===== src/rtl/if_fetch_responder_if.sv =====
// Instruction fetch bus bundle between the core, this responder and the instruction memory.
// The slave modport is the responder's view; the master modport is the core plus memory side.
interface if_fetch_responder_if #(
  parameter int XLEN        = 32,
  parameter int PARCEL_SIZE = 32
);
  logic [XLEN-1:0]            if_nxt_pc;
  logic                       if_stall_nxt_pc;
  logic                       if_stall;
  logic                       if_flush;
  logic [PARCEL_SIZE-1:0]     if_parcel;
  logic [XLEN-1:0]            if_parcel_pc;
  logic [PARCEL_SIZE/16-1:0]  if_parcel_valid;
  logic                       if_parcel_misaligned;
  logic                       if_parcel_page_fault;
  logic                       mem_req;
  logic [XLEN-1:0]            mem_adr;
  logic                       mem_ack;
  logic [31:0]                mem_q;
  logic                       mem_err;

  modport slave (
    input  if_nxt_pc, if_stall, if_flush, mem_ack, mem_q, mem_err,
    output if_stall_nxt_pc, if_parcel, if_parcel_pc, if_parcel_valid,
           if_parcel_misaligned, if_parcel_page_fault, mem_req, mem_adr
  );

  modport master (
    output if_nxt_pc, if_stall, if_flush, mem_ack, mem_q, mem_err,
    input  if_stall_nxt_pc, if_parcel, if_parcel_pc, if_parcel_valid,
           if_parcel_misaligned, if_parcel_page_fault, mem_req, mem_adr
  );
endinterface


===== src/rtl/if_fetch_responder.sv =====
// Memory-side fetch responder: issues word reads for accepted PCs and returns parcels in order,
// tagged with PC, misaligned and fault flags; acks for flushed requests are counted and dropped.
module if_fetch_responder #(
  parameter int XLEN        = 32,
  parameter int PARCEL_SIZE = 32,
  parameter int DEPTH       = 4
) (
  input logic                  clk,
  input logic                  rst,
  if_fetch_responder_if.slave  bus
);

  localparam int AW = $clog2(DEPTH);
  localparam int CW = AW + 1;

  typedef struct packed {
    logic [XLEN-1:0]        pc;
    logic [PARCEL_SIZE-1:0] data;
    logic                   done;
    logic                   misaligned;
    logic                   fault;
  } entry_t;

  entry_t          fifo [DEPTH];
  logic [AW-1:0]   rd_ptr, wr_ptr;
  logic [CW-1:0]   occ;       // entries held (issued, buffered or misaligned)
  logic [CW-1:0]   pend_cnt;  // entries still waiting for their mem_ack
  logic [CW-1:0]   drop_cnt;  // acks still owed to flushed requests

  logic            req_mis;
  logic [CW:0]     budget;
  logic            stall_nxt;
  logic            push, push_aligned, pop;
  logic            head_valid;
  logic            ack_drop, ack_fill;
  logic [AW-1:0]   ack_idx;

  // Not-done entries always form the newest pend_cnt slots: misaligned entries only enter an
  // empty FIFO and acks complete in order, so the oldest pending slot is wr_ptr - pend_cnt.
  always_comb begin
    // NOTE: every always_comb output gets a default first so no path can infer a latch.
    req_mis      = |bus.if_nxt_pc[1:0];
    budget       = {1'b0, occ} + {1'b0, drop_cnt};
    stall_nxt    = rst | bus.if_flush | (budget == (CW+1)'(DEPTH)) | (req_mis & (occ != '0));
    push         = ~stall_nxt;
    push_aligned = push & ~req_mis;
    head_valid   = ~rst & (occ != '0) & fifo[rd_ptr].done;
    pop          = head_valid & ~bus.if_stall;
    ack_drop     = bus.mem_ack & (drop_cnt != '0);
    ack_fill     = bus.mem_ack & (drop_cnt == '0) & (pend_cnt != '0);
    ack_idx      = wr_ptr - pend_cnt[AW-1:0];
  end

  always_comb begin
    bus.if_stall_nxt_pc      = stall_nxt;
    bus.mem_req              = push_aligned;
    bus.mem_adr              = '0;
    bus.if_parcel            = '0;
    bus.if_parcel_pc         = '0;
    bus.if_parcel_valid      = '0;
    bus.if_parcel_misaligned = 1'b0;
    bus.if_parcel_page_fault = 1'b0;
    if (push_aligned) begin
      bus.mem_adr = {bus.if_nxt_pc[XLEN-1:2], 2'b00};
    end
    if (head_valid) begin
      bus.if_parcel            = fifo[rd_ptr].data;
      bus.if_parcel_pc         = fifo[rd_ptr].pc;
      bus.if_parcel_valid      = '1;
      bus.if_parcel_misaligned = fifo[rd_ptr].misaligned;
      bus.if_parcel_page_fault = fifo[rd_ptr].fault;
    end
  end

  always_ff @(posedge clk) begin
    if (rst) begin
      rd_ptr   <= '0;
      wr_ptr   <= '0;
      occ      <= '0;
      pend_cnt <= '0;
      drop_cnt <= '0;
    end else if (bus.if_flush) begin
      // An ack in the flush cycle settles against the pre-flush counts, so it is not re-owed.
      rd_ptr   <= '0;
      wr_ptr   <= '0;
      occ      <= '0;
      pend_cnt <= '0;
      drop_cnt <= drop_cnt + pend_cnt - CW'(ack_drop | ack_fill);
    end else begin
      if (push) wr_ptr <= wr_ptr + 1'b1;
      if (pop)  rd_ptr <= rd_ptr + 1'b1;
      occ      <= occ + CW'(push) - CW'(pop);
      pend_cnt <= pend_cnt + CW'(push_aligned) - CW'(ack_fill);
      if (ack_drop) drop_cnt <= drop_cnt - 1'b1;
    end
  end

  // NOTE: the entry storage has no reset; occ gates every read, so stale slot contents are never seen.
  always_ff @(posedge clk) begin
    if (push) begin
      fifo[wr_ptr] <= '{pc: bus.if_nxt_pc, data: '0, done: req_mis, misaligned: req_mis, fault: 1'b0};
    end
    if (ack_fill && !rst && !bus.if_flush) begin
      fifo[ack_idx].data  <= bus.mem_err ? '0 : PARCEL_SIZE'(bus.mem_q);
      fifo[ack_idx].fault <= bus.mem_err;
      fifo[ack_idx].done  <= 1'b1;
    end
  end

endmodule


===== src/flat_wrapper.sv =====
// flat-port wrapper written by rule: the top's interface ports become plain ports
module if_fetch_responder_flat 
#(
  parameter int XLEN        = 32,
  parameter int PARCEL_SIZE = 32,
  parameter int DEPTH       = 4
)
  (clk, rst, bus_if_nxt_pc, bus_if_stall, bus_if_flush, bus_mem_ack, bus_mem_q, bus_mem_err, bus_if_stall_nxt_pc, bus_if_parcel, bus_if_parcel_pc, bus_if_parcel_valid, bus_if_parcel_misaligned, bus_if_parcel_page_fault, bus_mem_req, bus_mem_adr);
  if_fetch_responder_if #(.XLEN(XLEN), .PARCEL_SIZE(PARCEL_SIZE)) bus_i ();
  input logic clk;
  input logic rst;
  input wire logic [$bits(bus_i.if_nxt_pc)-1:0] bus_if_nxt_pc;
  input wire logic [$bits(bus_i.if_stall)-1:0] bus_if_stall;
  input wire logic [$bits(bus_i.if_flush)-1:0] bus_if_flush;
  input wire logic [$bits(bus_i.mem_ack)-1:0] bus_mem_ack;
  input wire logic [$bits(bus_i.mem_q)-1:0] bus_mem_q;
  input wire logic [$bits(bus_i.mem_err)-1:0] bus_mem_err;
  output wire logic [$bits(bus_i.if_stall_nxt_pc)-1:0] bus_if_stall_nxt_pc;
  output wire logic [$bits(bus_i.if_parcel)-1:0] bus_if_parcel;
  output wire logic [$bits(bus_i.if_parcel_pc)-1:0] bus_if_parcel_pc;
  output wire logic [$bits(bus_i.if_parcel_valid)-1:0] bus_if_parcel_valid;
  output wire logic [$bits(bus_i.if_parcel_misaligned)-1:0] bus_if_parcel_misaligned;
  output wire logic [$bits(bus_i.if_parcel_page_fault)-1:0] bus_if_parcel_page_fault;
  output wire logic [$bits(bus_i.mem_req)-1:0] bus_mem_req;
  output wire logic [$bits(bus_i.mem_adr)-1:0] bus_mem_adr;
  assign bus_i.if_nxt_pc = bus_if_nxt_pc;
  assign bus_i.if_stall = bus_if_stall;
  assign bus_i.if_flush = bus_if_flush;
  assign bus_i.mem_ack = bus_mem_ack;
  assign bus_i.mem_q = bus_mem_q;
  assign bus_i.mem_err = bus_mem_err;
  assign bus_if_stall_nxt_pc = bus_i.if_stall_nxt_pc;
  assign bus_if_parcel = bus_i.if_parcel;
  assign bus_if_parcel_pc = bus_i.if_parcel_pc;
  assign bus_if_parcel_valid = bus_i.if_parcel_valid;
  assign bus_if_parcel_misaligned = bus_i.if_parcel_misaligned;
  assign bus_if_parcel_page_fault = bus_i.if_parcel_page_fault;
  assign bus_mem_req = bus_i.mem_req;
  assign bus_mem_adr = bus_i.mem_adr;
  if_fetch_responder #(.XLEN(XLEN), .PARCEL_SIZE(PARCEL_SIZE), .DEPTH(DEPTH)) u_core (.clk(clk), .rst(rst), .bus(bus_i));
endmodule

===== config.mk =====
export PLATFORM = ihp-sg13g2
export DESIGN_NAME = if_fetch_responder_flat
export DESIGN_NICKNAME = d
export VERILOG_FILES = /design/src/rtl/if_fetch_responder_if.sv /design/src/rtl/if_fetch_responder.sv /design/src/flat_wrapper.sv
export SDC_FILE = /design/constraint.sdc
export NUM_CORES = 1
export LEC_CHECK = 0
export BUFFER_PORTS_ARGS = -buffer_cell sg13g2_buf_4
export CORE_UTILIZATION = 50
export CTS_CLUSTER_SIZE = 7
export DETAILED_ROUTE_END_ITERATION = 12
export PLACE_DENSITY = 0.72
export SYNTH_ARGS = -nofsm -noshare
export SYNTH_HDL_FRONTEND = slang
export SYNTH_SLANG_ARGS = --single-unit

===== constraint.sdc =====
create_clock -name clk -period 4.6 [get_ports clk]
set_clock_uncertainty 0.2 [all_clocks]
set_input_delay 0.92 -clock clk [delete_from_list [all_inputs] [get_ports clk]]
set_output_delay 0.92 -clock clk [all_outputs]
set_load 0.01 [all_outputs]

==> impl_results.md, run 1 <==
* Run status: complete, no violations
* Worst Max-Slew Pin Slew at 0.9620 ns
* Final setup fails at 0
* Net count, final at 1828
* Pwr dens at 201.5 nW/um2
* I/O Buffers at 169
* Yosys warning count at 1
* Max Clock Freq at 0.2889 GHz
* Max stage delay on crit path at 0.45 ns
* Die X at 263.9 um
* Gr ovfl total at 0
* Vias per cell at 5.643
* Slowest stage cell, crit path: nor2_1
* Initial antenna violation count at 0
* Yosys reg bits at 283
* GR Util All Layers at 0.09091
* Worst Path Buf+Inv at 3
* Clock power share at 0.374
* CP Capture Type: output port
* Post-cts repair resize count at 0
* Die span in y at 263.9 um
* Max-fanout violation count at 0
* Dominant synthesized flop cell: dfrbpq_1
* Diodes inserted at 0
* Worst path top cell family by delay: simple AND/OR/NAND/NOR gates
* CP Class: in -> out
* Dominant cell type by area after synthesis: dfrbpq_1
* Sw Share at 0.1551
* Crit share post-route at 0.7525
* Pleak at 1451 nW
* CTS tree: built
* Hpwl dp at 37350 um
* Min-delay worst type: reg -> reg
* Clock Tree Buf Depth at 3
* H-tree depth at 3
* TAP cells at 0
* Fraction of layout cells with a size suffix above 1 at 0.1321
* Setup_tns at 0 ns
* Critical Path RT at 3.48 ns
* Vias in the first global route at 10658
* Drt first-iter violations at 415
* Num CTS Buffers at 50
* Clock transition at the registers of the reported paths at 0.02 ns
* Final Max Tran Viols at 0
* Hold WS at 0.08266 ns
* Vias at 9955
* Rows at 60
* Sequential share of power at 0.561
* Starting Density at 0.5054
* Crit-path max FO at 8
* Layout area overhead at 23.22%
* Worst EP arrival at 2.34 ns
* Internal power at 0.005491 W
* Post-CTS setup buffers at 0
* Mean routed wirelength per cell at 27.55 um
* Mean post-synth cell area at 21.15 um2
* Drt first pass iters at 4
* First-pass GRT wire length at 74900 um
* Max Cap Viol at 0
* Minimum clock period at 3.461 ns
* Hold-fix buffers, CTS at 0
* Post-route DRC at 0
* Post-synth cell types at 37
* DRT antenna net count at 0
* Cell chain of the critical path: buf_4 > nor2_1 > nand3_1 > nor2_1 > buf_1 > and2_1 > buf_4
* Most common cell in the synthesized netlist: dfrbpq_1
* Hold Fails Final Rpt at 0
* Root buf cell: buf_8
* Core ar. at 51820 um2
* Psw at 0.001008 W
* I/O pin cnt at 172
* Slew headroom at 0.6163
* Clock sink total at 283
* Share of the synthesized area in the top cell type at 0.5294
* Sequential fraction of the synthesis area at 0.5294
* Netlist Area Pre-Place at 26190 um2
* CP Launch Type: input port
* Final wirelength at 48600 um
* Final GP Congestion at 0.5163
* Pin count of the biggest net entering global routing at 9
* Unrepaired setup endpoints after global routing: no
* Main area contributors after synthesis: dfrbpq_1 53%, mux4_1 9.7%, mux2_1 9.1%
* Worst skew pair latency at 0.32 ns
* Leading cell types by count after synthesis: 283 x dfrbpq_1, 171 x nand2_1, 142 x o21ai_1, 131 x mux2_1, 101 x nor2b_1
* Post-Syn Instances at 1238
* Power share of the combinational group at 0.065
* Maximum vdd drop at 4.356 mV
* Die area at 69620 um2
cell usage in the layout (no fill, tap or decap), types with 2 or more instances in the layout:
| cell type | n |
|---|---|
| a21o_1 | 5 |
| a21oi_1 | 14 |
| a22oi_1 | 2 |
| and2_1 | 32 |
| and3_1 | 3 |
| and4_1 | 2 |
| buf_1 | 136 |
| buf_16 | 48 |
| buf_2 | 2 |
| buf_4 | 169 |
| buf_8 | 9 |
| dfrbpq_1 | 283 |
| inv_1 | 8 |
| mux2_1 | 131 |
| mux4_1 | 67 |
| nand2_1 | 171 |
| nand2b_1 | 3 |
| nand3_1 | 77 |
| nand3b_1 | 3 |
| nand4_1 | 5 |
| nor2_1 | 27 |
| nor2b_1 | 101 |
| nor3_1 | 8 |
| nor4_1 | 3 |
| o21ai_1 | 142 |
| or2_1 | 2 |
| or3_1 | 3 |
| or4_1 | 3 |
| tiehi | 283 |
| tielo | 2 |
| xnor2_1 | 6 |
| xor2_1 | 8 |
flip-flops by register name, indices dropped and copies added (netlist names), named ones only:
register	flops
u_core.pend_cnt	3
u_core.wr_ptr	2
u_core.rd_ptr	2
u_core.drop_cnt	3
u_core.fifo	268
u_core.occ	3
power by group through the flow:
stage                     sequential (W)  clock [W]  combinational (W)
after floorplan                  0.00365          0           0.000329
after global placement           0.00367          0           0.000414
after detailed placement         0.00368          0           0.000420
after CTS                        0.00365    0.00245           0.000424
after global routing             0.00366    0.00254           0.000464
final                            0.00365    0.00243           0.000424
layer usage:
metal / up-vias / wire length, um / part of all wire / global-route usage
Metal1: 5365 / - / - / -
Metal2: 4486 / 26100 / 0.54 / 0.2221
Metal3: 104 / 21800 / 0.45 / 0.1477
Metal4: 0 / 697 / 0.014 / 0.0008670
Metal5: - / 0 / 0 / 0
worst min-delay path, cell delays in order (launching register included):
cell	delay [ns]
dfrbpq_1	0.17
nand2_1	0.04
o21ai_1	0.04
logic make-up (layout without fill, tap and decap cells):
kind of cell	count (synthesis)	after routing	synth area share
flops	283	283	0.5294
compound gates	165	165	0.05840
simple gates	446	446	0.1440
mux	198	198	0.1882
other cells	2	285	0.0005542
xor+xnor	14	14	0.007759
buf+inv	130	373	0.07164
final timing paths:
check | start | to | slack [ns] | depth (start not counted)
hold reg to reg | u_core.fifo[2][1] | u_core.fifo[2][1] | 0.08 | 2
setup / recovery | bus_if_nxt_pc[0] | bus_mem_adr[8] | 1.14 | 7
setup reg to reg | u_core.occ[1] | u_core.fifo[1][66] | 2.14 | 6
hold / removal | u_core.fifo[2][1] | u_core.fifo[2][1] | 0.08 | 2
metrics by stage:
stage / total power [W] / utilization / setup WS (ns) / instances / area [um2]
floorplan: 0.003979 / - / 1.745 / 1521 / 28240
global placement: 0.004084 / 0.5764 / 1.178 / 1706 / 29870
detailed placement: 0.004096 / 0.5764 / 1.099 / 1706 / 29870
CTS: 0.006520 / 0.6227 / 1.093 / 1764 / 32270
global route: 0.006666 / 0.6227 / 0.9137 / 1764 / 32270
finish: 0.006501 / 0.6227 / 1.139 / 1764 / 32270
layout make-up:
| class | count | area [um2] |
|---|---|---|
| fill | 2523 | 19550 |
| sequential | 283 | 13860 |
| multi-input combinational | 823 | 10430 |
| timing repair buffer | 307 | 3458 |
| clock buffer | 57 | 2390 |
| tie | 285 | 2068 |
| inverter | 8 | 43.55 |
| clock inverter | 1 | 10.89 |
Note: power is estimated with default switching activity, not from simulation.
==> inputs of run 2 (changes only) <==
==> constraint.sdc (replaced) <==
create_clock -name clk -period 3.4 [get_ports clk]
set_clock_uncertainty 0.2 [all_clocks]
set_input_delay 0.68 -clock clk [delete_from_list [all_inputs] [get_ports clk]]
set_output_delay 0.68 -clock clk [all_outputs]
set_load 0.01 [all_outputs]
==> run 2 against run 1 <==
Worst setup slack got worse by 0.59 ns. Die area unchanged. Clock power increased by 35%. Core utilization increased by 0.18 points. Highest routed layer unchanged. Critical path depth decreased by 2. Sequential share of layout area decreased by 0.12 points. Hold slack improved by 0.00050 ns. First-iteration DRC count increased by 14%. Register-to-register slack got worse by 1.1 ns.
==> impl_results.md, run 2 (synthesized netlist as in run 1, its figures left out) <==
* First-pass GRT wire length at 75070 um (was 74900 um)
* Vias per cell at 5.674 (was 5.643)
* Pwr dens at 272.2 nW/um2 (was 201.5 nW/um2)
* I/O Buffers at 169 (unchanged)
* Maximum vdd drop at 3.495 mV (was 4.356 mV)
* Hold WS at 0.08316 ns (was 0.08266 ns)
* Setup_tns at 0 ns (unchanged)
* Final Max Tran Viols at 0 (unchanged)
* Max Clock Freq at 0.3511 GHz
* Fraction of layout cells with a size suffix above 1 at 0.1330 (was 0.1321)
* TAP cells at 0 (unchanged)
* Final setup fails at 0 (unchanged)
* Multi-input logic area at 10430 um2 (unchanged)
* Root buf cell: buf_8 (unchanged)
* Highest-count cells in the layout ignoring fill and taps: 283 x dfrbpq_1, 283 x tiehi, 171 x nand2_1 (unchanged)
* Slew headroom at 0.7455 (was 0.6163)
* Worst Max-Slew Pin Slew at 0.6381 ns (was 0.9620 ns)
* Minimum clock period at 2.848 ns
* Critical Path RT at 2.52 ns (was 3.48 ns)
* CTS tree: built (unchanged)
* Max Cap Viol at 0 (unchanged)
* Die span in y at 263.9 um (unchanged)
* I/O pin cnt at 172 (unchanged)
* Pin count of the biggest net entering global routing at 9 (unchanged)
* Drt first pass iters at 4 (unchanged)
* Hpwl dp at 37870 um (was 37350 um)
* Unrepaired setup endpoints after global routing: no (unchanged)
* CP Class: reg -> out (was in -> out)
* Worst skew pair latency at 0.32 ns (about the same)
* Clock transition at the registers of the reported paths at 0.02 ns (about the same)
* Crit share post-route at 0.8377
* Net count, final at 1839 (was 1828)
* DRT antenna net count at 0 (unchanged)
* Pleak at 1449 nW (was 1451 nW)
* H-tree depth at 3 (unchanged)
* GR Util All Layers at 0.09095 (was 0.09091)
* Max-fanout violation count at 0 (unchanged)
* Mean routed wirelength per cell at 27.15 um (was 27.55 um)
* Diodes inserted at 0 (unchanged)
* Initial antenna violation count at 0 (unchanged)
* Layout fillers at 2486 (was 2523)
* Num CTS Buffers at 50 (unchanged)
* Clock sink total at 283 (unchanged)
* Post-CTS setup buffers at 0 (unchanged)
* Max reg flops at 268 (unchanged)
* Final GP Congestion at 0.5176 (was 0.5163)
* Post-cts repair resize count at 0 (unchanged)
* Vias at 10072 (was 9955)
* Final wirelength at 48200 um (was 48600 um)
* Clock Tree Buf Depth at 3 (unchanged)
* Layout area overhead at 23.56% (was 23.22%)
* Vias in the first global route at 10726 (was 10658)
* CP Launch Type: register (was input port)
* Crit-path max FO at 8 (unchanged)
* CP Capture Type: output port (unchanged)
* Starting Density at 0.5054 (unchanged)
* Final Power at 0.008809 W (was 0.006501 W)
* Register area at 13860 um2 (unchanged)
* Run status: complete, no violations (unchanged)
* Hold Fails Final Rpt at 0 (unchanged)
* Min-delay worst type: reg -> reg (unchanged)
* Die area at 69620 um2 (unchanged)
* Hold-fix buffers, CTS at 0 (unchanged)
* Rows at 60 (unchanged)
* Core ar. at 51820 um2 (unchanged)
* Worst EP arrival at 1.97 ns (was 2.34 ns)
* Post-route DRC at 0 (unchanged)
* Drt first-iter violations at 473 (was 415)
* Gr ovfl total at 0 (unchanged)
* Die X at 263.9 um (unchanged)
* Top reg by flops: u_core.fifo (unchanged)
[run 2: cell count changes in the layout (fill, tap and decap cells not counted), sizes merged]
cell	previous run	this run
buf	364	375
[run 2: final timing paths]
path                                            to               start  cells past startpoint  slack, ns
worst min register to register   u_core.fifo[2][1]   u_core.fifo[2][1]                      2       0.08
worst max register to register  u_core.fifo[3][23]  u_core.drop_cnt[0]                      9       1.08
worst max-delay path             bus_if_parcel[30]            register                      5       0.55
worst min-delay path             u_core.fifo[2][1]   u_core.fifo[2][1]                      2       0.08
[run 2: where the power goes]
group	switching, W	internal [W]	total, W
registers	0.0000908	0.00485	0.00494
clock network	0.00106	0.00223	0.00329
logic	0.000226	0.000348	0.000575
total	0.00138	0.00743	0.00881
[run 2: stage by stage]
stage | setup slack [ns] | instance area (um2) | util | instances
3_5_place_dp | 0.5951 | 29960 | 0.5782 | 1717
3_3_place_gp | 0.6210 | 29960 | 0.5782 | 1717
5_1_grt | 0.2867 | 32360 | 0.6245 | 1775
2_1_floorplan | 1.025 | 28240 | - | 1521
6_report | 0.5520 | 32360 | 0.6245 | 1775
4_1_cts | 0.4404 | 32360 | 0.6245 | 1775
[run 2: area by class of cell]
class	count	area share
clock buffer	57	0.07384
tie	285	0.06392
sequential	283	0.4284
multi-input combinational	823	0.3225
timing repair buffer	318	0.1097
inverter	8	0.001346
clock inverter	1	0.0003364
[run 2: layer usage]
metal | share of wire | routed length [um] | track usage
Metal5 | 0 | 0 | 0
Metal4 | 0.011 | 529 | 0
Metal3 | 0.45 | 21490 | 0.1467
Metal2 | 0.54 | 26180 | 0.2244
[run 2: critical path: stages, from the launching register on]
cell and delay [ns]:
dfrbpq_1 0.33, buf_1 0.33, buf_1 0.42, mux4_1 0.26
nor2b_1 0.16, buf_4 0.14
==> inputs of run 3 (changes only) <==
==> constraint.sdc (replaced) <==
create_clock -name clk -period 2.65 [get_ports clk]
set_clock_uncertainty 0.2 [all_clocks]
set_input_delay 0.53 -clock clk [delete_from_list [all_inputs] [get_ports clk]]
set_output_delay 0.53 -clock clk [all_outputs]
set_load 0.01 [all_outputs]
==> run 3 against run 2 <==
First-iteration DRC count decreased by 3.2%. Die area unchanged. Wire length is 1.1% higher. Critical path type unchanged. Hold slack improved by 0.0021 ns. Total power grew 28%. Global-route usage about the same. Clock power up 28%. Sequential power grew 28%. Non-clock buffer count up 16. Sequential share of layout area fell by 0.29 points.
==> impl_results.md, run 3 (synthesized netlist as in run 1, its figures left out) <==
* Run status: complete, no violations (unchanged)
* GR Util All Layers at 0.09142 (was 0.09095)
* CP Capture Type: output port (unchanged)
* I/O Buffers at 169 (unchanged)
* Die span in y at 263.9 um (unchanged)
* Hpwl dp at 38570 um (was 37870 um)
* Final setup fails at 0 (unchanged)
* Crit-path max FO at 8 (unchanged)
* Top reg by flops: u_core.fifo (unchanged)
* Rows at 60 (unchanged)
* Highest-count cells in the layout ignoring fill and taps: 283 x dfrbpq_1, 283 x tiehi, 178 x buf_4 (was 283 x dfrbpq_1, 283 x tiehi, 171 x nand2_1)
* Min-delay worst type: reg -> reg (unchanged)
* Clock sink total at 283 (unchanged)
* Root buf cell: buf_8 (unchanged)
* Worst skew pair latency at 0.31 ns (was 0.32 ns)
* Diodes inserted at 0 (unchanged)
* Worst Max-Slew Pin Slew at 0.5754 ns (was 0.6381 ns)
* Post-route DRC at 0 (unchanged)
* Crit path to: bus_if_parcel_pc[19] (was bus_if_parcel[30])
* Core ar. at 51820 um2 (unchanged)
* Vias per cell at 5.596 (was 5.674)
* Final wirelength at 48710 um (was 48200 um)
* Initial antenna violation count at 0 (unchanged)
* Num CTS Buffers at 50 (unchanged)
* Max stage delay on crit path at 0.29 ns (was 0.42 ns)
* Clock transition at the registers of the reported paths at 0.02 ns (about the same)
* Die area at 69620 um2 (unchanged)
* Worst flop-to-flop path startpoint: u_core.drop_cnt[0] (unchanged)
* Final Max Tran Viols at 0 (unchanged)
* CP Launch Type: register (unchanged)
* First-pass GRT wire length at 75510 um (was 75070 um)
* Slowest stage cell, crit path: buf_1 (unchanged)
* Crit share post-route at 0.9209
* H-tree depth at 3 (unchanged)
* Reg-to-Reg End: u_core.fifo[3][21] (was u_core.fifo[3][23])
* Drt first pass iters at 5 (was 4)
* Drt first-iter violations at 458 (was 473)
* Vias in the first global route at 10714 (was 10726)
* Max reg flops at 268 (unchanged)
* Net count, final at 1855 (was 1839)
* Vias at 10022 (was 10072)
* CP Class: reg -> out (unchanged)
* Layout area overhead at 24.41% (was 23.56%)
* Maximum vdd drop at 11.25 mV (was 3.495 mV)
* Clock Tree Buf Depth at 3 (unchanged)
* Worst Path Buf+Inv at 4 (was 3)
* Hold Fails Final Rpt at 0 (unchanged)
* Max Clock Freq at 0.4098 GHz
* Max Cap Viol at 0 (unchanged)
* I/O pin cnt at 172 (unchanged)
* Pleak at 1440 nW (was 1449 nW)
* Setup ws final at 0.2096 ns (was 0.5520 ns)
* Hold Crit Depth at 2 (unchanged)
* Starting Density at 0.5054 (unchanged)
* Final GP Congestion at 0.5178 (was 0.5176)
* Crit path depth at 6 (was 5)
* Pin count of the biggest net entering global routing at 9 (unchanged)
* Minimum clock period at 2.440 ns
* Gr ovfl total at 0 (unchanged)
* Worst EP arrival at 1.71 ns (was 1.97 ns)
* Setup_tns at 0 ns (unchanged)
* Worst path top cell family by delay: buffers and inverters (unchanged)
* Die X at 263.9 um (unchanged)
* CTS tree: built (unchanged)
* Critical Path RT at 1.92 ns (was 2.52 ns)
* Fraction of layout cells with a size suffix above 1 at 0.1424 (was 0.1330)
* Worst-case reg-to-reg path depth at 9 (unchanged)
* DRT antenna net count at 0 (unchanged)
* Pwr dens at 346.8 nW/um2 (was 272.2 nW/um2)
* Max-fanout violation count at 0 (unchanged)
* Cell chain of the critical path: buf_1 > buf_1 > buf_1 > mux4_1 > nor2b_1 > buf_4 (was buf_1 > buf_1 > mux4_1 > nor2b_1 > buf_4)
* Reg2Reg Setup Slack at 0.59 ns (was 1.08 ns)
* Dpl ws at 0.3475 ns (was 0.5951 ns)
* Slew headroom at 0.7705 (was 0.7455)
* Unrepaired setup endpoints after global routing: no (unchanged)
* TAP cells at 0 (unchanged)
* Mean routed wirelength per cell at 27.20 um (was 27.15 um)
* Most used cell, CP: buf_1 (unchanged)
## run 3: changes by cell type in the layout (fill, tap and decap cells not counted)
| cell | previous run | this run |
|---|---|---|
| buf_2 | 4 | 13 |
| buf_4 | 170 | 178 |
| buf_1 | 144 | 141 |
| buf_8 | 9 | 11 |
## run 3: stage by stage
stage	cells	total power, W	cell area, um2	util	hold WS, ns
final	1791	0.01130	32580	0.6288	0.08523
after global routing	1791	0.01158	32580	0.6288	0.09918
after CTS	1790	0.01133	32560	0.6284	0.08683
after detailed placement	1732	0.007124	30160	0.5821	0.07999
after global placement	1732	0.007096	30160	0.5821	0.07175
after floorplan	1521	0.006906	28240	-	0.06212
## run 3: worst min path at each step
stage | startpoint | to | slack, ns
floorplan | u_core.fifo[3][1] | u_core.fifo[3][1] | 0.06
global placement | u_core.fifo[2][1] | u_core.fifo[2][1] | 0.07
detailed placement | u_core.fifo[2][4] | u_core.fifo[2][4] | 0.08
CTS | u_core.fifo[2][7] | u_core.fifo[2][7] | 0.09
global route | u_core.fifo[2][12] | u_core.fifo[2][12] | 0.1
finish | u_core.fifo[2][14] | u_core.fifo[2][14] | 0.09
## run 3: layout make-up
cell class              count  area (um2)
clock buffers              57        2390
clock inverters             1       10.89
fillers                  2483       19240
tie cells                 285        2068
inverters                   8       43.55
multi-input cells         823       10430
repair buffers            334        3772
flip-flops and latches    283       13860
## run 3: timing repair
item                       in CTS  in global routing
setup endpoints to repair       0                  9
hold buffers                    0                  0
setup buffers                   0                  1
gates resized for setup         0                  2
## run 3: layer usage
layer / wire length [um] / part of all wire / global-route usage / vias up
Metal5: 0 / 0 / 0 / -
Metal4: 764 / 0.016 / 0 / 0
Metal2: 26090 / 0.54 / 0.2249 / 4458
Metal1: - / - / - / 5424
Metal3: 21860 / 0.45 / 0.1480 / 140
## run 3: worst register-to-register path, delay by kind of cell (launching register included)
kind / cells / stage delay [ns]
buf+inv: 4 / 0.76
compound gates: 1 / 0.05
flops: 1 / 0.21
simple gates: 4 / 0.72
## run 3: power breakdown
group          total, W  internal (W)  switching, W
combinational  0.000742      0.000449      0.000292
clock           0.00422       0.00287       0.00135
sequential      0.00634       0.00622      0.000119
